Note: the PDK is modified. The flow below ran on IHP SG13G2 with a modified .lib file, in which the cells' delays, pin capacitances and power were randomly rescaled. The results are therefore not those of the original IHP SG13G2. The other PDK files (.lef, .gds, wire RC) are unchanged.

[src/rtl/rr_grant_arbiter_4.sv]
// rr_grant_arbiter_4
//   Four-requester round-robin arbiter with a registered one-hot grant.
//   A requester keeps ownership for as long as it holds its request line,
//   but only for MAX_HOLD consecutive cycles while someone else is waiting.
//   After that it is preempted and the grant moves on in round-robin order.
//   The grant is always one-hot or all-zero, so a downstream one-hot
//   encoder never sees an illegal code.
//
// Ports
//   clk          rising-edge clock
//   reset        synchronous, active-high reset
//   req[3:0]     request lines, held high while the requester wants ownership
//   grant[3:0]   registered one-hot grant, 4'b0000 when idle
//   grant_valid  registered, always equal to |grant
//   preempt      registered one-cycle pulse on the first cycle of a grant
//                taken from an owner that was still requesting
//
// state | meaning
// IDLE  | no owner, grant is zero, waiting for any request
// GRANT | owner own_q holds the grant, hold_q counts its consecutive cycles

module rr_grant_arbiter_4 #(
  parameter int unsigned MAX_HOLD = 8
) (
  input  logic       clk,
  input  logic       reset,
  input  logic [3:0] req,
  output logic [3:0] grant,
  output logic       grant_valid,
  output logic       preempt
);

  // Hold limit compared as an unsigned 4-bit value; legal range 1..15.
  localparam logic [3:0] MaxHold = 4'(MAX_HOLD);

  typedef enum logic {
    IDLE  = 1'b0,
    GRANT = 1'b1
  } state_e;

  state_e     state_q, state_d;
  logic [1:0] ptr_q, ptr_d;
  logic [1:0] own_q, own_d;
  logic [3:0] hold_q, hold_d;
  logic [3:0] grant_q, grant_d;
  logic       valid_q;
  logic       preempt_q, preempt_d;

  logic [3:0] own_oh;
  logic [3:0] others;
  logic [1:0] own_nxt;

  // First index with mask set, scanning start, start+1, ... modulo 4.
  // Callers only use the result when mask is non-zero.
  function automatic logic [1:0] sel(input logic [1:0] start,
                                     input logic [3:0] mask);
    logic [1:0] idx;
    logic [1:0] res;
    logic       found;
    res   = start;
    found = 1'b0;
    for (int k = 0; k < 4; k++) begin
      idx = start + 2'(k);
      if (!found && mask[idx]) begin
        res   = idx;
        found = 1'b1;
      end
    end
    return res;
  endfunction

  always_comb begin
    own_oh    = 4'b0001 << own_q;
    others    = req & ~own_oh;
    own_nxt   = own_q + 2'd1;

    state_d   = state_q;
    ptr_d     = ptr_q;
    own_d     = own_q;
    hold_d    = hold_q;
    preempt_d = 1'b0;

    case (state_q)
      IDLE: begin
        if (|req) begin
          own_d   = sel(ptr_q, req);
          hold_d  = 4'd1;
          state_d = GRANT;
        end
      end

      GRANT: begin
        if (!req[own_q]) begin
          // Release always advances the pointer past the old owner.
          ptr_d = own_nxt;
          if (|others) begin
            // Direct handoff, no idle bubble.
            own_d  = sel(own_nxt, others);
            hold_d = 4'd1;
          end else begin
            state_d = IDLE;
            hold_d  = 4'd0;
          end
        end else if (hold_q == MaxHold) begin
          if (|others) begin
            own_d     = sel(own_nxt, others);
            hold_d    = 4'd1;
            preempt_d = 1'b1;
            ptr_d     = own_nxt;
          end
          // No competitor: keep the grant, counter stays saturated so a
          // later competitor preempts on the very next edge.
        end else begin
          hold_d = hold_q + 4'd1;
        end
      end

      default: state_d = IDLE;
    endcase

    grant_d = (state_d == GRANT) ? (4'b0001 << own_d) : 4'b0000;
  end

  always_ff @(posedge clk) begin
    if (reset) begin
      state_q   <= IDLE;
      ptr_q     <= 2'd0;
      own_q     <= 2'd0;
      hold_q    <= 4'd0;
      grant_q   <= 4'b0000;
      valid_q   <= 1'b0;
      preempt_q <= 1'b0;
    end else begin
      state_q   <= state_d;
      ptr_q     <= ptr_d;
      own_q     <= own_d;
      hold_q    <= hold_d;
      grant_q   <= grant_d;
      valid_q   <= |grant_d;
      preempt_q <= preempt_d;
    end
  end

  assign grant       = grant_q;
  assign grant_valid = valid_q;
  assign preempt     = preempt_q;

endmodule

[config.mk]
export PLATFORM = ihp-sg13g2
export DESIGN_NAME = rr_grant_arbiter_4
export DESIGN_NICKNAME = d
export VERILOG_FILES = /design/src/rtl/rr_grant_arbiter_4.sv
export SDC_FILE = /design/constraint.sdc
export NUM_CORES = 1
export LEC_CHECK = 0
export BUFFER_PORTS_ARGS = -buffer_cell sg13g2_buf_4
export CAP_MARGIN = 20
export CORE_AREA = 22 22 85 88
export CTS_CLUSTER_SIZE = 5
export DETAILED_ROUTE_END_ITERATION = 16
export DIE_AREA = 0 0 107 110
export GPL_ROUTABILITY_DRIVEN = 1
export GPL_TIMING_DRIVEN = 0
export LIB_FILES = /design/modified/sg13g2_stdcell_typ_1p20V_25C.lib
export PLACE_DENSITY = 0.74
export SYNTH_ARGS = -nofsm -noshare
export SYNTH_HDL_FRONTEND = slang
export SYNTH_SLANG_ARGS = --single-unit
export TNS_END_PERCENT = 30
[constraint.sdc]
create_clock -name clk -period 1.3 [get_ports clk]
set_clock_uncertainty 0.15 [all_clocks]
set_input_delay 0.26 -clock clk [delete_from_list [all_inputs] [get_ports clk]]
set_output_delay 0.26 -clock clk [all_outputs]
set_load 0.01 [all_outputs]
[ihp-sg13g2_excerpts/config.mk]
# From ihp-sg13g2/config.mk (excerpt)
# A value set with ?= is a default, which the design's own settings replace.
export DONT_USE_CELLS += \
sg13g2_lgcp_1 \
sg13g2_sighold \
sg13g2_slgcp_1 \
sg13g2_dfrbp_2
export IO_PLACER_V ?= Metal2
export IO_PLACER_H ?= Metal3
export CORE_MARGIN ?= 17.5
export PLACE_DENSITY ?= 0.65
export MIN_ROUTING_LAYER    ?= Metal2
export MAX_ROUTING_LAYER    ?= Metal5
[ihp-sg13g2_excerpts/tech.lef]
# From ihp-sg13g2/lef/sg13g2_tech.lef (excerpt)
LAYER Metal1
  TYPE ROUTING ;
  DIRECTION HORIZONTAL ;
  PITCH 0.42 ;
  WIDTH 0.16 ;
END Metal1
LAYER Metal2
  TYPE ROUTING ;
  DIRECTION VERTICAL ;
  PITCH 0.48 ;
  WIDTH 0.20 ;
END Metal2
LAYER Metal3
  TYPE ROUTING ;
  DIRECTION HORIZONTAL ;
  PITCH 0.42 ;
  WIDTH 0.20 ;
END Metal3
LAYER Metal4
  TYPE ROUTING ;
  DIRECTION VERTICAL ;
  PITCH 0.48 ;
  WIDTH 0.20 ;
END Metal4
LAYER Metal5
  TYPE ROUTING ;
  DIRECTION HORIZONTAL ;
  PITCH 0.42 ;
  WIDTH 0.20 ;
END Metal5
# From ihp-sg13g2/lef/sg13g2_stdcell.lef (excerpt)
SITE CoreSite
  CLASS CORE ;
  SIZE 0.48 BY 3.78 ;
END CoreSite
[ihp-sg13g2_excerpts/setRC.tcl]
# From ihp-sg13g2/setRC.tcl (excerpt)
# Resistance in kohm and capacitance in pF, per um of wire. Final timing uses extracted values instead.
set_layer_rc -layer Metal2 -resistance 2.53519E-03 -capacitance 1.69121E-04
set_layer_rc -layer Metal3 -resistance 1.54329E-03 -capacitance 1.82832E-04
set_layer_rc -layer Metal4 -resistance 6.31424E-04 -capacitance 1.66454E-04
set_layer_rc -layer Metal5 -resistance 6.84051E-04 -capacitance 8.57431E-05
set_wire_rc -signal -resistance 2.07259E-03 -capacitance 1.73072E-04
set_wire_rc -clock -resistance 2.48603E-03 -capacitance 1.44812E-04
[ihp-sg13g2_excerpts/modified/cells.lib]
/* modified .lib (not the original values) */
/* Excerpt of the modified library that the flow read. Cells: for some kinds of gate, the type with
   the most instances after synthesis (run 1). It also covers part of the worst setup path after
   layout (run 1). Some of that path's arcs have their delay table, with only the index points near
   the path's slews and loads. Where several tables fit an arc's edges, the slowest sets its delay;
   tables that set no delay on this path are left out. The other tables are samples, cut to their
   first index points. Everything else is left out. */
/* /design/modified/sg13g2_stdcell_typ_1p20V_25C.lib (modified) */
library (sg13g2_stdcell_typ_1p20V_25C) {
  delay_model : table_lookup;
  capacitive_load_unit (1,pf);
  leakage_power_unit : "1pW";
  time_unit : "1ns";
  voltage_unit : "1V";
  input_threshold_pct_fall : 50;
  input_threshold_pct_rise : 50;
  nom_voltage : 1.2;
  output_threshold_pct_fall : 50;
  output_threshold_pct_rise : 50;
  slew_lower_threshold_pct_fall : 20;
  slew_lower_threshold_pct_rise : 20;
  slew_upper_threshold_pct_fall : 80;
  slew_upper_threshold_pct_rise : 80;
  power_lut_template (POWER_7x7ds1) {
    variable_1 : input_transition_time;
    variable_2 : total_output_net_capacitance;
  }
  lu_table_template (TIMING_DELAY_7x7ds1) {
    variable_1 : input_net_transition;
    variable_2 : total_output_net_capacitance;
  }
  power_lut_template (passive_POWER_7x1ds1) {
    variable_1 : input_transition_time;
  }
  cell (sg13g2_a21oi_1) {
    area : 9.072;
    cell_leakage_power : 67.5414;
    pin (Y) {
      direction : "output";
      function : "!((A1*A2)+B1)";
      max_capacitance : 0.3;
      internal_power () {
        related_pin : "B1";
        rise_power (POWER_7x7ds1) {
          index_1 ("0.0186, 0.0966");
          index_2 ("0.001, 0.0234, 0.039");
          values ( \
            "0.00260164, 0.00312072, 0.00307284", \
            "0.00253268, 0.00283201, 0.00288773" \
          );
        }
      }
    }
    pin (A1) {
      direction : "input";
      capacitance : 0.00213988;
    }
    pin (A2) {
      direction : "input";
      capacitance : 0.00216514;
    }
    pin (B1) {
      direction : "input";
      capacitance : 0.00204359;
    }
  }
  cell (sg13g2_a21oi_2) {
    area : 14.5152;
    pin (Y) {
      direction : "output";
      function : "!((A1*A2)+B1)";
      max_capacitance : 0.6;
      timing () {
        related_pin : "A2";
        timing_sense : negative_unate;
        timing_type : combinational;
        cell_rise (TIMING_DELAY_7x7ds1) {
          index_1 ("0.0186, 0.0966");
          index_2 ("0.001, 0.0468");
          values ( \
            "0.0413063, 0.150436", \
            "0.0636244, 0.177273" \
          );
        }
      }
    }
    pin (A1) {
      direction : "input";
      capacitance : 0.00412726;
    }
    pin (A2) {
      direction : "input";
      capacitance : 0.004317;
    }
    pin (B1) {
      direction : "input";
      capacitance : 0.00400448;
    }
  }
  cell (sg13g2_and3_1) {
    area : 12.7008;
    cell_leakage_power : 80.6641;
    pin (X) {
      direction : "output";
      function : "(A*B*C)";
      max_capacitance : 0.3;
      timing () {
        related_pin : "C";
        timing_sense : positive_unate;
        timing_type : combinational;
        cell_rise (TIMING_DELAY_7x7ds1) {
          index_1 ("0.0186, 0.0966");
          index_2 ("0.001, 0.0234");
          values ( \
            "0.114292, 0.19794", \
            "0.14652, 0.230892" \
          );
        }
      }
    }
    pin (A) {
      direction : "input";
      capacitance : 0.00197786;
    }
    pin (B) {
      direction : "input";
      capacitance : 0.00196124;
    }
    pin (C) {
      direction : "input";
      capacitance : 0.00196753;
    }
  }
  cell (sg13g2_buf_1) {
    area : 7.2576;
    cell_leakage_power : 57.3648;
    pin (X) {
      direction : "output";
      function : "A";
      max_capacitance : 0.3;
    }
    pin (A) {
      direction : "input";
      capacitance : 0.00192388;
    }
  }
  cell (sg13g2_buf_8) {
    area : 23.5872;
    pin (X) {
      direction : "output";
      function : "A";
      max_capacitance : 2.4;
      timing () {
        related_pin : "A";
        timing_sense : positive_unate;
        timing_type : combinational;
        cell_fall (TIMING_DELAY_7x7ds1) {
          index_1 ("0.0186, 0.0966");
          index_2 ("0.001, 0.1872, 0.312");
          values ( \
            "0.0535847, 0.109296, 0.139657", \
            "0.0851683, 0.141908, 0.17232" \
          );
        }
      }
    }
    pin (A) {
      direction : "input";
      capacitance : 0.00728091;
    }
  }
  cell (sg13g2_dfrbpq_1) {
    area : 48.9888;
    cell_leakage_power : 367.572;
    pin (Q) {
      direction : "output";
      function : "IQ";
      max_capacitance : 0.3;
      timing () {
        related_pin : "CLK";
        timing_sense : non_unate;
        timing_type : rising_edge;
        cell_rise (TIMING_DELAY_7x7ds1) {
          index_1 ("0.0186, 0.0966, 0.174");
          index_2 ("0.001, 0.0234, 0.039");
          values ( \
            "0.112545, 0.15952, 0.190708", \
            "0.139596, 0.186985, 0.218256", \
            "0.158077, 0.20538, 0.236643" \
          );
        }
      }
    }
    pin (CLK) {
      direction : "input";
      capacitance : 0.00196647;
      internal_power () {
        rise_power (passive_POWER_7x1ds1) {
          index_1 ("0.0186, 0.0966, 0.174");
          values ( \
            "0.0112677, 0.0108737, 0.0109006" \
          );
        }
      }
    }
    pin (D) {
      direction : "input";
      capacitance : 0.00100793;
    }
    pin (RESET_B) {
      direction : "input";
      capacitance : 0.00361153;
    }
    ff (IQ,IQN) {
      clear : "RESET_B'";
      clocked_on : "CLK";
      next_state : "D";
    }
  }
  cell (sg13g2_inv_1) {
    area : 5.4432;
    cell_leakage_power : 42.2121;
    pin (Y) {
      direction : "output";
      function : "!(A)";
      max_capacitance : 0.3;
      timing () {
        related_pin : "A";
        timing_sense : negative_unate;
        timing_type : combinational;
        cell_rise (TIMING_DELAY_7x7ds1) {
          index_1 ("0.0186, 0.0966");
          index_2 ("0.001, 0.0234");
          values ( \
            "0.0148066, 0.0611258", \
            "0.02868, 0.0917129" \
          );
        }
      }
    }
    pin (A) {
      direction : "input";
      capacitance : 0.00255203;
    }
  }
  cell (sg13g2_mux2_1) {
    area : 18.144;
    cell_leakage_power : 241.412;
    pin (X) {
      direction : "output";
      function : "(!S*A0)+(S*A1)";
      max_capacitance : 0.3;
    }
    pin (A0) {
      direction : "input";
      capacitance : 0.00258591;
    }
    pin (A1) {
      direction : "input";
      capacitance : 0.00268269;
    }
    pin (S) {
      direction : "input";
      capacitance : 0.00469679;
    }
  }
  cell (sg13g2_mux4_1) {
    area : 38.1024;
    pin (X) {
      direction : "output";
      function : "(A0*(!S0*!S1))+(A1*(S0*!S1))+(A2*(!S0*S1))+(A3*(S0*S1))";
      max_capacitance : 0.3;
      timing () {
        related_pin : "A3";
        timing_sense : positive_unate;
        timing_type : combinational;
        cell_fall (TIMING_DELAY_7x7ds1) {
          index_1 ("0.0186, 0.0966, 0.174");
          index_2 ("0.001, 0.0234");
          values ( \
            "0.171646, 0.252591", \
            "0.202228, 0.283032", \
            "0.227146, 0.308496" \
          );
        }
      }
    }
    pin (A0) {
      direction : "input";
      capacitance : 0.00258763;
    }
    pin (A1) {
      direction : "input";
      capacitance : 0.00256656;
    }
    pin (A2) {
      direction : "input";
      capacitance : 0.00258638;
    }
    pin (A3) {
      direction : "input";
      capacitance : 0.00264381;
    }
    pin (S0) {
      direction : "input";
      capacitance : 0.00767137;
    }
    pin (S1) {
      direction : "input";
      capacitance : 0.00466679;
    }
  }
  cell (sg13g2_nand2_1) {
    area : 7.2576;
    cell_leakage_power : 56.0595;
    pin (Y) {
      direction : "output";
      function : "!(A*B)";
      max_capacitance : 0.3;
      timing () {
        related_pin : "A";
        timing_sense : negative_unate;
        timing_type : combinational;
        cell_rise (TIMING_DELAY_7x7ds1) {
          index_1 ("0.0186, 0.0966");
          index_2 ("0.001, 0.0234");
          values ( \
            "0.0174929, 0.0668824", \
            "0.0336533, 0.099725" \
          );
        }
      }
    }
    pin (A) {
      direction : "input";
      capacitance : 0.00196243;
    }
    pin (B) {
      direction : "input";
      capacitance : 0.00202512;
    }
  }
  cell (sg13g2_nor2_1) {
    area : 7.2576;
    cell_leakage_power : 67.168;
    pin (Y) {
      direction : "output";
      function : "!(A+B)";
      max_capacitance : 0.3;
      timing () {
        related_pin : "A";
        timing_sense : negative_unate;
        timing_type : combinational;
        cell_rise (TIMING_DELAY_7x7ds1) {
          index_1 ("0.0186, 0.0966");
          index_2 ("0.001, 0.0234, 0.039");
          values ( \
            "0.029783, 0.122771, 0.186514", \
            "0.0465835, 0.144868, 0.208826" \
          );
        }
      }
    }
    pin (A) {
      direction : "input";
      capacitance : 0.00240214;
    }
    pin (B) {
      direction : "input";
      capacitance : 0.00230606;
    }
  }
  cell (sg13g2_o21ai_1) {
    area : 9.072;
    cell_leakage_power : 81.0496;
    pin (Y) {
      direction : "output";
      function : "!((A1+A2)*B1)";
      max_capacitance : 0.3;
      timing () {
        related_pin : "B1";
        timing_sense : negative_unate;
        timing_type : combinational;
        when : "(!A1 * A2)";
        cell_rise (TIMING_DELAY_7x7ds1) {
          index_1 ("0.0186, 0.0966");
          index_2 ("0.001, 0.0234, 0.039");
          values ( \
            "0.0188721, 0.0747814, 0.112429", \
            "0.0359942, 0.106024, 0.14449" \
          );
        }
      }
      internal_power () {
        related_pin : "B1";
        rise_power (POWER_7x7ds1) {
          index_1 ("0.0186, 0.0966, 0.174");
          index_2 ("0.001, 0.0234, 0.039");
          values ( \
            "0.0012083, 0.00157471, 0.00156927", \
            "0.00109887, 0.00140631, 0.00143412", \
            "0.00120466, 0.00130311, 0.00140039" \
          );
        }
      }
    }
    pin (A1) {
      direction : "input";
      capacitance : 0.00252866;
    }
    pin (A2) {
      direction : "input";
      capacitance : 0.00250545;
    }
    pin (B1) {
      direction : "input";
      capacitance : 0.00240722;
    }
  }
  cell (sg13g2_or2_1) {
    area : 9.072;
    cell_leakage_power : 99.9586;
    pin (X) {
      direction : "output";
      function : "(A+B)";
      max_capacitance : 0.3;
    }
    pin (A) {
      direction : "input";
      capacitance : 0.00172812;
    }
    pin (B) {
      direction : "input";
      capacitance : 0.00160798;
    }
  }
  cell (sg13g2_or3_1) {
    area : 12.7008;
    pin (X) {
      direction : "output";
      function : "(A+B+C)";
      max_capacitance : 0.3;
      timing () {
        related_pin : "B";
        timing_sense : positive_unate;
        timing_type : combinational;
        cell_fall (TIMING_DELAY_7x7ds1) {
          index_1 ("0.0186, 0.0966");
          index_2 ("0.001, 0.0234");
          values ( \
            "0.121702, 0.192939", \
            "0.148458, 0.219951" \
          );
        }
      }
    }
    pin (A) {
      direction : "input";
      capacitance : 0.00181596;
    }
    pin (B) {
      direction : "input";
      capacitance : 0.00176934;
    }
    pin (C) {
      direction : "input";
      capacitance : 0.00168216;
    }
  }
  cell (sg13g2_tiehi) {
    area : 7.2576;
    cell_leakage_power : 30.1944;
    pin (L_HI) {
      direction : "output";
      function : "1";
    }
  }
  cell (sg13g2_xnor2_1) {
    area : 14.5152;
    cell_leakage_power : 186.976;
    pin (Y) {
      direction : "output";
      function : "!(A^B)";
      max_capacitance : 0.3;
      timing () {
        related_pin : "A";
        timing_sense : non_unate;
        timing_type : combinational;
        cell_rise (TIMING_DELAY_7x7ds1) {
          index_1 ("0.0186, 0.0966");
          index_2 ("0.001, 0.0234");
          values ( \
            "0.0543961, 0.186415", \
            "0.0819378, 0.218583" \
          );
        }
      }
    }
    pin (A) {
      direction : "input";
      capacitance : 0.00460987;
    }
    pin (B) {
      direction : "input";
      capacitance : 0.00417241;
    }
  }
}
The following results are with the modified .lib, not the original.
# == After elaboration in Yosys (flattened, before gate mapping) ==
# Cells that the tools add are included.
# classes
shift,2
addsub,8
order_cmp,9
n_reduce_logical,24
eq_ne,5
muxes,81
bitwise,5
# op_table
cell,n
2-to-1 mux 1 bit,47
2-to-1 mux 2 bit,17
< comparator 2 x 3 -> 1 bit (second input constant),9
2-to-1 mux 4 bit,5
binary-select mux 1 bit (select 2 bit),9
OR reduction 4 bit,4
logical AND 1 bit,9
logical NOT 1 bit,9
adder 2 bit (second input constant),4
one-hot mux 4 bit (2 select lines),1
left shift 1 x 2 -> 4 bit (first input constant),2
adder 2 x 1 -> 2 bit (second input constant),3
adder 4 x 1 -> 4 bit (second input constant),1
AND 4 bit,1
== test 4 bit (second input constant),1
!= test 2 x 1 -> 1 bit (second input constant),2
!= test 4 bit (second input constant),1
NOT 4 bit,1
one-hot mux 2 bit (2 select lines),1
NOT 1 bit,3
AND reduction 3 bit,1
!= test 2 bit (second input constant),1
one-hot mux 1 bit (2 select lines),1
AND reduction 2 bit,1
# word_totals
ff_bits,15
input_bits,6
output_inout_bits,6

# == Logic depth before layout (Yosys ltp) ==
# Gate-level depths: netlist (run 1).
# logic_depth
depth_word,34
depth_mapped,7
depth_no_buf,6

# == Worst setup path after synthesis (run 1) ==
# OpenSTA, ideal clock, no wires.
# synth_path
kind,input port to flip-flop
start,input req[3]
end,"register grant_q[1], in the netlist grant[1]"
arrival_time_ps,1046
path_slack_ps,17
cell_stages,7
setup_ps,87
t_required_ps,1063
path_cell_list,buf_8 -> mux4_1 -> o21ai_1 -> and3_1 -> mux2_1 -> or3_1 -> a21oi_1
# synth_between
elab_chain_cells,31
elab_cells_between_ends,94
classes_between,1 x shift; 72 x mux; 1 x bitwise; 20 x reduce/logical
# synth_lines
element,line_no,source
"start, declared",27,"input logic [3:0] req,"
AND 4 bit,74,others = req & ~own_oh;
binary-select mux 1 bit (select 2 bit),64,if (!found && mask[idx]) begin
2-to-1 mux 1 bit (implied by the code),64,
2-to-1 mux 1 bit,64,
2-to-1 mux 1 bit,"96, 105",
2-to-1 mux 1 bit,104,end else if (hold_q == MaxHold) begin
2-to-1 mux 1 bit,93,if (!req[own_q]) begin
2-to-1 mux 1 bit,83,case (state_q)
(+15 left out),-,
logical AND 1 bit,64,
2-to-1 mux 2 bit,64,
2-to-1 mux 2 bit,105,if (|others) begin
2-to-1 mux 2 bit,104,
2-to-1 mux 2 bit,93,
one-hot mux 2 bit (2 select lines),83,
left shift 1 x 2 -> 4 bit,121,grant_d = (state_d == GRANT) ? (4'b0001 << own_d) : 4'b0000;
2-to-1 mux 4 bit (*),121,
"end signal, assigned",138,grant_q <= grant_d;
"end, declared",45,"logic [3:0] grant_q, grant_d;"
# Every way passes the cells marked *; elsewhere a longest branch is shown, timed or not. The select of a mux whose other input is x is not followed.
# A chain may end at the register's enable or synchronous reset.

# == Final worst setup path (run 1) ==
# Same ends and word-level chain as after synthesis.

# == The excerpt's cells in the synthesized netlist (run 1) ==
# synth_cell_usage
cell_type,n,area_um2
dfrbpq_1,14,685.8
o21ai_1,14,127.0
a21oi_1,13,117.9
nor2_1,11,79.8
inv_1,11,59.9
nand2_1,8,58.1
or2_1,5,45.4
buf_1,5,36.3
mux2_1,3,54.4
and3_1,3,38.1
or3_1,2,25.4
mux4_1,1,38.1
buf_8,1,23.6
xnor2_1,1,14.5
tiehi,1,7.3
types not in the excerpt (12),36,377.3
total,129,1788.9

# == Cell delays on the worst setup path of the routed design (run 1) ==
# Extracted parasitics: loads include the wires, and delays are computed at the effective capacitance, not at the whole load.
# layout_launch
kind,input port to flip-flop
port_arrival_ns,0.2600
# layout_path_arcs
cell_type,arc,edge_in_out,wire_delay_in_ns,input_transition_ns,fanout,output_load_pF,arc_delay_ns
buf_8,A -> X,fall -> fall,0.0001,0.0002,2,0.0108,0.0491
buf_8,A -> X,fall -> fall,0.0001,0.0162,8,0.0304,0.0612
mux4_1,A3 -> X,fall -> fall,0.0005,0.0222,2,0.0115,0.2108
o21ai_1,B1 -> Y,fall -> rise,0.0002,0.0633,1,0.0042,0.0378
and3_1,C -> X,rise -> rise,0.0000,0.0566,2,0.0123,0.1724
mux2_1,S -> X,rise -> fall,0.0001,0.0740,2,0.0081,0.1831
or3_1,B -> X,fall -> fall,0.0001,0.0486,2,0.0103,0.1616
a21oi_2,A2 -> Y,fall -> rise,0.0001,0.0522,1,0.0014,0.0519
# layout_path_end
arrival_time_ns,1.1891
t_required_ns,1.1976
path_slack_ns,0.0084

The following results are with the modified .lib, not the original.
==> results.md, run 1 <==
* Run status: complete, no violations
* Rows at 17
* CTS tree: done
* WL final at 3170 microns
* First-pass GRT wire length at 5320 microns
* Max-fanout violation count at 0
* Syn-to-layout area delta at 22.6%
* Cell mode on critical path: buf_8
* Worst path arrival time at 1.19 ns
* Post-Syn Area per Cell at 13.9 sq um
* Slew Limit Fails at 0
* TritonCTS Sinks at 14
* Largest family of logic cells by synthesized area: simple AND/OR/NAND/NOR gates
* Critical setup path kind: primary input to flop
* Total gr overflow at 0
* WHS at 0.0733 ns
* Fin nets at 171
* Core ar. at 4040 sq um
* Setup crit end kind: flop
* Lkg Pwr at 71.2 nW
* Post-synthesis mux area share at 0.0517
* Via density at 5.67
* Synth top area share at 0.383
* Io pins at 12
* Final setup fails at 0
* CP max stage delay at 0.21 ns
* Fill cell count at 228
* Worst Path Max Fanout at 8
* Max-cap violation count at 0
* Setup TNS at 0 ns
* Pwr dens at 449 nW/um^2
* Sequential element share of the synthesized area at 0.383
* Largest area contributor in the netlist: dfrbpq_1
* Critical-path cell list: buf_8 > buf_8 > mux4_1 > o21ai_1 > and3_1 > mux2_1 > or3_1 > a21oi_2
* Clock share of power at 0.117
* All-layer global routing usage at 0.0395
* Total CTS buffers at 3
* Die width at 107 microns
* Pre-CTS setup slack at -0.197 ns
* Clk buf depth at 2
* DR iter-0 viols at 84
* Startpoint Class: primary input
* Metal4 Routed Length at 40 microns
* Number of port buffers at 9
* Register share of total power at 0.659
* Worst IR Drop VDD at 2.71 mV
* Ant diodes at 0
* Final Core Density at 0.543
* Die area at 11800 sq um
* Vias at 925
* Clock-pin slew on the worst setup and hold paths at 0.06 ns
* Area occupied by registers at 689 sq um
* Crit path required time at 1.20 ns
* Initial antenna violation count at 0
* Sw Share at 0.191
* Comb power frac at 0.224
* Clock root buffer: buf_2
* Max Fclk at 0.774 GHz
* Slowest cell on crit path: mux4_1
* Xor and xnor fraction of the mapped netlist area at 0.00811
* Final worst path period share at 0.994
* Vias in the first global route at 954
* Net Switching at 188 uW
* Die height at 110 microns
* WL/cell at 19.5 microns
* Multi-input logic area at 978 sq um
* Internal power at 796 uW
* Post-Syn Area at 1790 sq um
* Ratio of cells with drive above 1 in the final layout at 0.147
* DR DRC count at 0
* Synth Register Bits at 14
* Largest net degree at the start of global routing at 9
* Setup ws final at 0.00841 ns
* Final instance area at 2190 sq um
* H-tree depth at 1
* Worst slew margin at 0.911
* Worst-margin pin slew at 0.223 ns
* Placer Congestion at 0.464
* Mapped Cells at 129
* Tap Cells at 0
* Post-synth top cells: 14 x dfrbpq_1, 14 x o21ai_1, 13 x a21oi_1
* Cts hold-fix bufs at 0
* Synth top area cells: dfrbpq_1 38%, o21ai_1 7.1%, a21oi_1 6.6%
* Synth warnings at 1
* Netlist cell types at 27
* Max Used Layer: Metal4
* Most used DFF post-synth: dfrbpq_1
* Metal3 wire len at 1240 microns
* Worst skew pair latency at 0.14 ns
* Initial Util at 0.443
* Post-route ant nets at 0
* HP Class: flop to flop
* Final hold violations at 0
* DRT Metal2 WL at 1900 microns
* TritonRoute pass-1 iters at 4
* Compound-gate portion of the synthesized area at 0.194
* Placed cell area at 2060 sq um
* Simple-Gate Fraction of Synth Area at 0.287
* Fin crit period at 1.29 ns
* DP Wirelength at 2540 microns
[cells by family (layout without fill, tap and decap cells)]
| logic type | after synthesis | after routing |
|---|---|---|
| buffers and inverters | 18 | 39 |
| other | 1 | 14 |
| xor gates and xnor gates | 1 | 1 |
| DFF | 14 | 14 |
| muxes | 4 | 4 |
| AOI/OAI and AO/OA | 35 | 35 |
| and+or+nand+nor | 56 | 56 |
[cell type report]
class                      instances  share of cell area
buffer                             7              0.0389
clock buffer                       3              0.0124
inverter                          11              0.0273
multi-input combinational         96               0.446
sequential                        14               0.314
tie                               14              0.0463
timing repair buffer              18               0.115
[critical path: cells and delay by family]
kind	cells	cell delay [ns]
multiplexers	2	0.39
AND/OR/NAND/NOR	2	0.33
buffers and inverters	2	0.11
AO/OA/AOI/OAI	2	0.09
[cell usage in the layout (no fill, tap or decap)]
master | Yosys | routed
buf_1 | 5 | 9
a21o_1 | 2 | 2
or3_1 | 2 | 2
nor2b_1 | 8 | 8
and3_1 | 3 | 3
nand2_1 | 8 | 8
o21ai_1 | 14 | 14
mux2_1 | 3 | 3
nor2_1 | 11 | 11
inv_1 | 11 | 11
nor3_1 | 5 | 5
nand3_1 | 3 | 3
a21oi_2 | 0 | 2
dfrbpq_1 | 14 | 12
dfrbpq_2 | 0 | 2
buf_2 | 1 | 4
buf_8 | 1 | 5
a221oi_1 | 3 | 3
nor4_2 | 1 | 1
nand2b_1 | 3 | 3
xnor2_1 | 1 | 1
tiehi | 1 | 14
buf_4 | 0 | 10
or2_1 | 5 | 5
a22oi_1 | 3 | 3
nor4_1 | 4 | 4
nand4_1 | 1 | 1
and2_1 | 2 | 2
a21oi_1 | 13 | 11
mux4_1 | 1 | 1
[per-stage QoR]
| step | std cells | total power, mW |
|---|---|---|
| 2_1_floorplan | 142 | 0.785 |
| 4_1_cts | 162 | 0.963 |
| 3_5_place_dp | 158 | 0.851 |
| 5_1_grt | 163 | 1.02 |
| 6_report | 163 | 0.985 |
| 3_3_place_gp | 151 | 0.837 |
[routing by layer]
metal   vias up  global-route usage
Metal5        -                   0
Metal4        0            0.000408
Metal3       11              0.0573
Metal2      397               0.106
Metal1      517                   -
[sequential cells by signal, summed over array words and instances (netlist names)]
name,count
grant,4
hold_q,4
own_q,2
preempt,1
ptr_q,2
state_q,1
[power by group through the flow]
stage / Combinational (mW) / Sequential, mW / Clock [mW]
6_report: 0.221 / 0.649 / 0.115
4_1_cts: 0.200 / 0.647 / 0.117
3_5_place_dp: 0.195 / 0.656 / 0
3_3_place_gp: 0.182 / 0.655 / 0
5_1_grt: 0.244 / 0.651 / 0.127
2_1_floorplan: 0.130 / 0.655 / 0
[worst paths after layout]
check / start / endpoint / slack (ns) / depth (start not counted)
min: hold_q[2] / hold_q[2] / 0.07 / 2
max reg2reg: own_q[1] / grant[1] / 0.06 / 8
max: req[3] / grant[1] / 0.008 / 8
min reg2reg: hold_q[2] / hold_q[2] / 0.07 / 2
[repair_timing]
action,in CTS,in global routing
endpoints found under the setup margin,3,4
setup buffers,1,1
pin swaps,1,4
resized for setup,3,14
(Power assumes the default switching activity.)
==> run 2: changes to the inputs <==
--- a/config.mk
+++ b/config.mk
@@ -7,14 +7,16 @@
 export LEC_CHECK = 0
 export BUFFER_PORTS_ARGS = -buffer_cell sg13g2_buf_4
 export CAP_MARGIN = 20
-export CORE_AREA = 22 22 85 88
+export CELL_PAD_IN_SITES_DETAIL_PLACEMENT = 1
+export CELL_PAD_IN_SITES_GLOBAL_PLACEMENT = 1
+export CORE_MARGIN = 22
+export CORE_UTILIZATION = 40
 export CTS_CLUSTER_SIZE = 5
 export DETAILED_ROUTE_END_ITERATION = 16
-export DIE_AREA = 0 0 107 110
 export GPL_ROUTABILITY_DRIVEN = 1
 export GPL_TIMING_DRIVEN = 0
 export LIB_FILES = /design/modified/sg13g2_stdcell_typ_1p20V_25C.lib
-export PLACE_DENSITY = 0.74
+export PLACE_DENSITY = 0.81
 export SYNTH_ARGS = -nofsm -noshare
 export SYNTH_HDL_FRONTEND = slang
 export SYNTH_SLANG_ARGS = --single-unit
==> constraint.sdc (replaced) <==
create_clock -name clk -period 1.3 [get_ports clk]
set_clock_uncertainty 0.15 [all_clocks]
set_input_delay 0.26 -clock clk [delete_from_list [all_inputs] [get_ports clk]]
set_output_delay 0.26 -clock clk [all_outputs]
set_load 0.1 [all_outputs]
The following results are with the modified .lib, not the original.
==> results.md, run 2 (synthesis gave the netlist of run 1 again) <==
* H-tree depth at 1 (unchanged)
* Setup crit end kind: flop (unchanged)
* Number of port buffers at 9 (unchanged)
* Worst-margin pin slew at 0.236 ns (was 0.223 ns)
* Final setup fails at 0 (unchanged)
* Hold Crit Endpoint: hold_q[2] (unchanged)
* Final hold violations at 0 (unchanged)
* Vias in the first global route at 971 (was 954)
* TritonCTS Sinks at 14 (unchanged)
* Run status: complete, no violations (unchanged)
* First-pass GRT wire length at 6080 microns (was 5320 microns)
* Worst slew margin at 0.906 (was 0.911)
* Initial antenna violation count at 0 (unchanged)
* CTS tree: done (unchanged)
* Flop-to-flop setup slack at 0.04 ns (was 0.06 ns)
* Tap Cells at 0 (unchanged)
* Crit path required time at 1.19 ns (was 1.20 ns)
* Largest net degree at the start of global routing at 9 (unchanged)
* Critical-path cell list: buf_8 > buf_16 > mux4_1 > o21ai_1 > and3_1 > buf_1 > mux2_1 > and3_2 > nor4_2 (was buf_8 > buf_8 > mux4_1 > o21ai_1 > and3_1 > mux2_1 > or3_1 > a21oi_2)
* Pwr dens at 478 nW/um^2 (was 449 nW/um^2)
* Commonest non-fill, non-tap cells in the layout: 14 x o21ai_1, 14 x tiehi, 12 x a21oi_1, 12 x dfrbpq_1 (was 14 x o21ai_1, 14 x tiehi, 12 x dfrbpq_1)
* WHS Path Cells at 2 (unchanged)
* Fin crit period at 1.29 ns (about the same)
* Total CTS buffers at 3 (unchanged)
* Final instance area at 2200 sq um (was 2190 sq um)
* Die width at 111 microns (was 107 microns)
* Initial Util at 0.417 (was 0.443)
* Lkg Pwr at 68.0 nW (was 71.2 nW)
* Slowest cell on crit path: mux4_1 (unchanged)
* Final worst path period share at 0.995 (was 0.994)
* Total gr overflow at 0 (unchanged)
* Worst path arrival time at 1.19 ns (about the same)
* WL final at 3810 microns (was 3170 microns)
* Slew Limit Fails at 0 (unchanged)
* Max Fclk at 0.773 GHz (was 0.774 GHz)
* All-layer global routing usage at 0.0446 (was 0.0395)
* Die area at 12300 sq um (was 11800 sq um)
* CP max stage delay at 0.21 ns (about the same)
* HP Start: hold_q[2] (unchanged)
* Critical R2R Launch: own_q[1] (unchanged)
* Worst Path Max Fanout at 8 (unchanged)
* Ratio of cells with drive above 1 in the final layout at 0.146 (was 0.147)
* Total power at 1.05 mW (was 985 uW)
* WL/cell at 23.2 microns (was 19.5 microns)
* Placed cell area at 2060 sq um (unchanged)
* Critical setup path kind: primary input to flop (unchanged)
* Fin nets at 172 (was 171)
* Worst skew pair latency at 0.14 ns (about the same)
* DP Wirelength at 3010 microns (was 2540 microns)
* CP top delay family: multiplexers (unchanged)
* Max-cap violation count at 0 (unchanged)
* Placer Congestion at 0.506 (was 0.464)
* Syn-to-layout area delta at 22.8% (was 22.6%)
* Core ar. at 4290 sq um (was 4040 sq um)
* Via density at 5.97 (was 5.67)
* Clock root buffer: buf_2 (unchanged)
* Bufs and invs on worst path at 3 (was 2)
* Die height at 111 microns (was 110 microns)
* Rows at 17 (unchanged)
* Worst IR Drop VDD at 1.89 mV (was 2.71 mV)
* Clk buf depth at 2 (unchanged)
* Vias at 979 (was 925)
* Ant diodes at 0 (unchanged)
* Reg-to-reg endpoint: grant[2] (was grant[1])
* Io pins at 12 (unchanged)
* Clock-pin slew on the worst setup and hold paths at 0.06 ns (about the same)
* Post-route ant nets at 0 (unchanged)
* HP Class: flop to flop (unchanged)
* Startpoint Class: primary input (unchanged)
* Worst R2R Path Depth at 9 (was 8)
* TritonRoute pass-1 iters at 4 (unchanged)
* Max-fanout violation count at 0 (unchanged)
* Levels on crit path at 9 (was 8)
* DR iter-0 viols at 55 (was 84)
* DR DRC count at 0 (unchanged)
run 2: layout make-up:
cell class                      count  area, sq um
Buffer                              7         68.9
Clock buffer                        3         27.2
Timing Repair Buffer               19          267
Fill cell                         318         2090
Multi-Input combinational cell     96          983
Inverter                           11         59.9
Sequential cell                    14          689
Tie cell                           14          102
run 2: how the worst max path moves through the flow:
stage,startpoint,end,slack [ns]
floorplan,req[3],grant[1],0.02
global placement,req[0],grant[1],-0.09
detailed placement,req[3],grant[2],-0.19
CTS,own_q[1],grant[0],0.01
global route,req[3],grant[2],-0.02
finish,req[3],grant[2],0.006
run 2: stage by stage:
step           instances  TNS (ns)  setup WS (ns)  utilization  hold WS [ns]
2_1_floorplan        142         0         0.0169            -        0.0441
3_3_place_gp         151    -0.303        -0.0937        0.470        0.0577
3_5_place_dp         158    -0.911         -0.194        0.482        0.0598
4_1_cts              162         0         0.0101        0.490        0.0727
5_1_grt              164   -0.0257        -0.0154        0.512        0.0921
6_report             164         0        0.00593        0.512        0.0709
run 2: timing repair:
action | in CTS | in global routing
gates resized for setup | 2 | 13
hold buffers | 0 | 0
setup buffers | 1 | 2
pin swaps | 1 | 3
setup endpoints to repair | 3 | 3
hold endpoints to repair | 0 | 0
run 2: metal layers:
layer	track usage	routed length, microns
Metal5	0	4
Metal3	0.0629	1500
Metal4	0	96
Metal2	0.123	2200
run 2: power by group:
| part | total, mW | internal (mW) | switching, mW |
|---|---|---|---|
| sequential | 0.648 | 0.635 | 0.0126 |
| clock | 0.117 | 0.0463 | 0.0704 |
| combinational | 0.286 | 0.118 | 0.168 |
| total | 1.05 | 0.800 | 0.251 |
run 2: worst reg2reg max path, stage by stage (launching register included):
cell and delay [ns]:
dfrbpq_2 0.15, buf_2 0.08, buf_8 0.07, nor2b_1 0.06, nand4_1 0.12, and3_1 0.15
buf_1 0.06, mux2_1 0.13, and3_2 0.17, nor4_2 0.03
==> run 3: changes to the inputs <==
--- a/config.mk
+++ b/config.mk
@@ -5,18 +5,20 @@
 export SDC_FILE = /design/constraint.sdc
 export NUM_CORES = 1
 export LEC_CHECK = 0
-export BUFFER_PORTS_ARGS = -buffer_cell sg13g2_buf_4
 export CAP_MARGIN = 20
 export CELL_PAD_IN_SITES_DETAIL_PLACEMENT = 1
 export CELL_PAD_IN_SITES_GLOBAL_PLACEMENT = 1
 export CORE_MARGIN = 22
-export CORE_UTILIZATION = 40
+export CORE_UTILIZATION = 43
 export CTS_CLUSTER_SIZE = 5
 export DETAILED_ROUTE_END_ITERATION = 16
+export DONT_BUFFER_PORTS = 1
 export GPL_ROUTABILITY_DRIVEN = 1
 export GPL_TIMING_DRIVEN = 0
 export LIB_FILES = /design/modified/sg13g2_stdcell_typ_1p20V_25C.lib
-export PLACE_DENSITY = 0.81
+export MAX_ROUTING_LAYER = Metal4
+export PLACE_DENSITY = 0.82
+export SLEW_MARGIN = 40
 export SYNTH_ARGS = -nofsm -noshare
 export SYNTH_HDL_FRONTEND = slang
 export SYNTH_SLANG_ARGS = --single-unit
The following results are with the modified .lib, not the original.
==> results.md, run 3 (synthesis gave the netlist of run 1 again) <==
* Metal3 wire len at 1590 microns (was 1500 microns)
* Worst Path Max Fanout at 8 (unchanged)
* Vias at 1001 (was 979)
* Rows at 16 (was 17)
* TritonRoute pass-1 iters at 4 (unchanged)
* Multi-input logic area at 967 sq um (was 983 sq um)
* Total gr overflow at 0 (unchanged)
* Clock-pin slew on the worst setup and hold paths at 0.06 ns (about the same)
* Via density at 6.46 (was 5.97)
* Max Fclk at 0.780 GHz (was 0.773 GHz)
* First-pass GRT wire length at 6370 microns (was 6080 microns)
* Reg-to-reg endpoint: grant[0] (was grant[2])
* Startpoint Class: primary input (unchanged)
* Finished Layout Cells at 155 (was 164)
* Clock root buffer: buf_2 (unchanged)
* Io pins at 12 (unchanged)
* Final setup fails at 0 (unchanged)
* WL final at 3840 microns (was 3810 microns)
* Worst-margin pin slew at 0.303 ns (was 0.236 ns)
* Critical R2R Launch: own_q[1] (unchanged)
* Tap Cells at 0 (unchanged)
* DR DRC count at 0 (unchanged)
* Final instance area at 2010 sq um (was 2200 sq um)
* Worst skew pair latency at 0.14 ns (about the same)
* Setup crit end kind: flop (unchanged)
* Initial antenna violation count at 0 (unchanged)
* Initial Util at 0.460 (was 0.417)
* Clk buf depth at 2 (unchanged)
* Number of port buffers at 0 (was 9)
* HP Class: flop to flop (unchanged)
* All-layer global routing usage at 0.0657 (was 0.0446)
* Placed cell area at 1930 sq um (was 2060 sq um)
* CTS tree: done (unchanged)
* Inst Count DP at 149 (was 158)
* HP Start: hold_q[2] (unchanged)
* Die height at 109 microns (was 111 microns)
* Pwr dens at 508 nW/um^2 (was 478 nW/um^2)
* Worst R2R Path Depth at 7 (was 9)
* Cts hold-fix bufs at 0 (unchanged)
* Metal4 Routed Length at 202 microns (was 96 microns)
* DRT Metal2 WL at 2050 microns (was 2200 microns)
* Unrepaired setup endpoints after global routing: yes
* Die area at 11800 sq um (was 12300 sq um)
* Slowest cell on crit path: mux4_1 (unchanged)
* Critical setup path kind: primary input to flop (unchanged)
* Die width at 109 microns (was 111 microns)
* TritonCTS Sinks at 14 (unchanged)
* Largest net degree at the start of global routing at 9 (unchanged)
* Run status: complete, no violations (unchanged)
* Placer Congestion at 0.604 (was 0.506)
* Setup ws final at 0.0171 ns (was 0.00593 ns)
* DR iter-0 viols at 50 (was 55)
* Final hold violations at 0 (unchanged)
* Post-route ant nets at 0 (unchanged)
* WHS Path Cells at 2 (unchanged)
* Lkg Pwr at 58.8 nW (was 68.0 nW)
* Max-cap violation count at 0 (unchanged)
* Vias in the first global route at 1019 (was 971)
* Fill cell count at 296 (was 318)
* WL/cell at 24.8 microns (was 23.2 microns)
* Critical-path cell list: buf_8 > buf_2 > mux4_1 > o21ai_1 > and3_2 > mux2_1 > or3_1 > a21oi_1 (was buf_8 > buf_16 > mux4_1 > o21ai_1 > and3_1 > buf_1 > mux2_1 > and3_2 > nor4_2)
* Pre-CTS setup slack at -0.201 ns (was -0.194 ns)
* CP max stage delay at 0.21 ns (about the same)
* Area occupied by registers at 691 sq um (was 689 sq um)
* Total CTS buffers at 3 (unchanged)
* Hold Crit Endpoint: hold_q[2] (unchanged)
* Setup TNS at 0 ns (unchanged)
* Worst path arrival time at 1.19 ns (about the same)
* Ant diodes at 0 (unchanged)
* Flop-to-flop setup slack at 0.03 ns (was 0.04 ns)
* Worst slew margin at 0.879 (was 0.906)
* Fin crit period at 1.28 ns (was 1.29 ns)
* H-tree depth at 1 (unchanged)
* Final worst path period share at 0.987 (was 0.995)
* Worst IR Drop VDD at 3.00 mV (was 1.89 mV)
* Max-fanout violation count at 0 (unchanged)
* Slew Limit Fails at 0 (unchanged)
* Fin nets at 163 (was 172)
* Crit path required time at 1.21 ns (was 1.19 ns)
* DP Wirelength at 2950 microns (was 3010 microns)
* Commonest non-fill, non-tap cells in the layout: 14 x o21ai_1, 14 x tiehi, 13 x a21oi_1, 12 x buf_1 (was 14 x o21ai_1, 14 x tiehi, 12 x a21oi_1, 12 x dfrbpq_1)
* Syn-to-layout area delta at 12.6% (was 22.8%)
* Final Core Density at 0.518 (was 0.512)
* Ratio of cells with drive above 1 in the final layout at 0.0839 (was 0.146)
* Core ar. at 3890 sq um (was 4290 sq um)
[run 3: changes by cell type in the layout (fill, tap and decap cells not counted), sizes merged]
| cell | change |
|---|---|
| buf | -9 |
[run 3: per-stage QoR]
step	hold WS, ns	total power [mW]
finish	0.0718	1.02
global route	0.0883	1.08
floorplan	0.0441	0.836
CTS	0.0717	1.01
global placement	0.0573	0.869
detailed placement	0.0599	0.885
[run 3: metal layers]
| layer | track usage | vias up | share of wire |
|---|---|---|---|
| Metal5 | - | - | 0 |
| Metal3 | 0.0695 | 49 | 0.41 |
| Metal2 | 0.124 | 452 | 0.53 |
| Metal4 | 0.00241 | 0 | 0.053 |
| Metal1 | - | 500 | - |
[run 3: worst max path at each step]
stage	from	to	slack (ns)
final	req[3]	grant[0]	0.02
after global routing	own_q[1]	own_q[0]	-0.03
after CTS	own_q[1]	grant[0]	0.0003
after detailed placement	req[3]	grant[0]	-0.20
after global placement	req[3]	grant[0]	-0.07
after floorplan	req[3]	grant[1]	0.02
[run 3: what timing repair did]
action | 4_1_cts | 5_1_grt
gates resized for setup | 1 | 9
pin swaps | 0 | 3
endpoints found under the setup margin | 4 | 6
setup buffers | 1 | 2
[run 3: worst max-delay path, delay by kind of cell]
family | cells | cell delay, ns
mux | 2 | 0.38
compound gates | 2 | 0.10
simple gates | 2 | 0.32
buf+inv | 2 | 0.13
[run 3: layout make-up]
class | instances | share of cell area
Buffer | 7 | 0.0342
Sequential cell | 14 | 0.343
Multi-Input combinational cell | 96 | 0.480
Timing Repair Buffer | 10 | 0.0486
Inverter | 11 | 0.0297
Tie cell | 14 | 0.0505
Clock buffer | 3 | 0.0135
[run 3: power breakdown]
part | switching [mW] | total (mW) | internal (mW)
clock network | 0.0768 | 0.123 | 0.0464
logic | 0.105 | 0.197 | 0.0917
registers | 0.0669 | 0.703 | 0.636
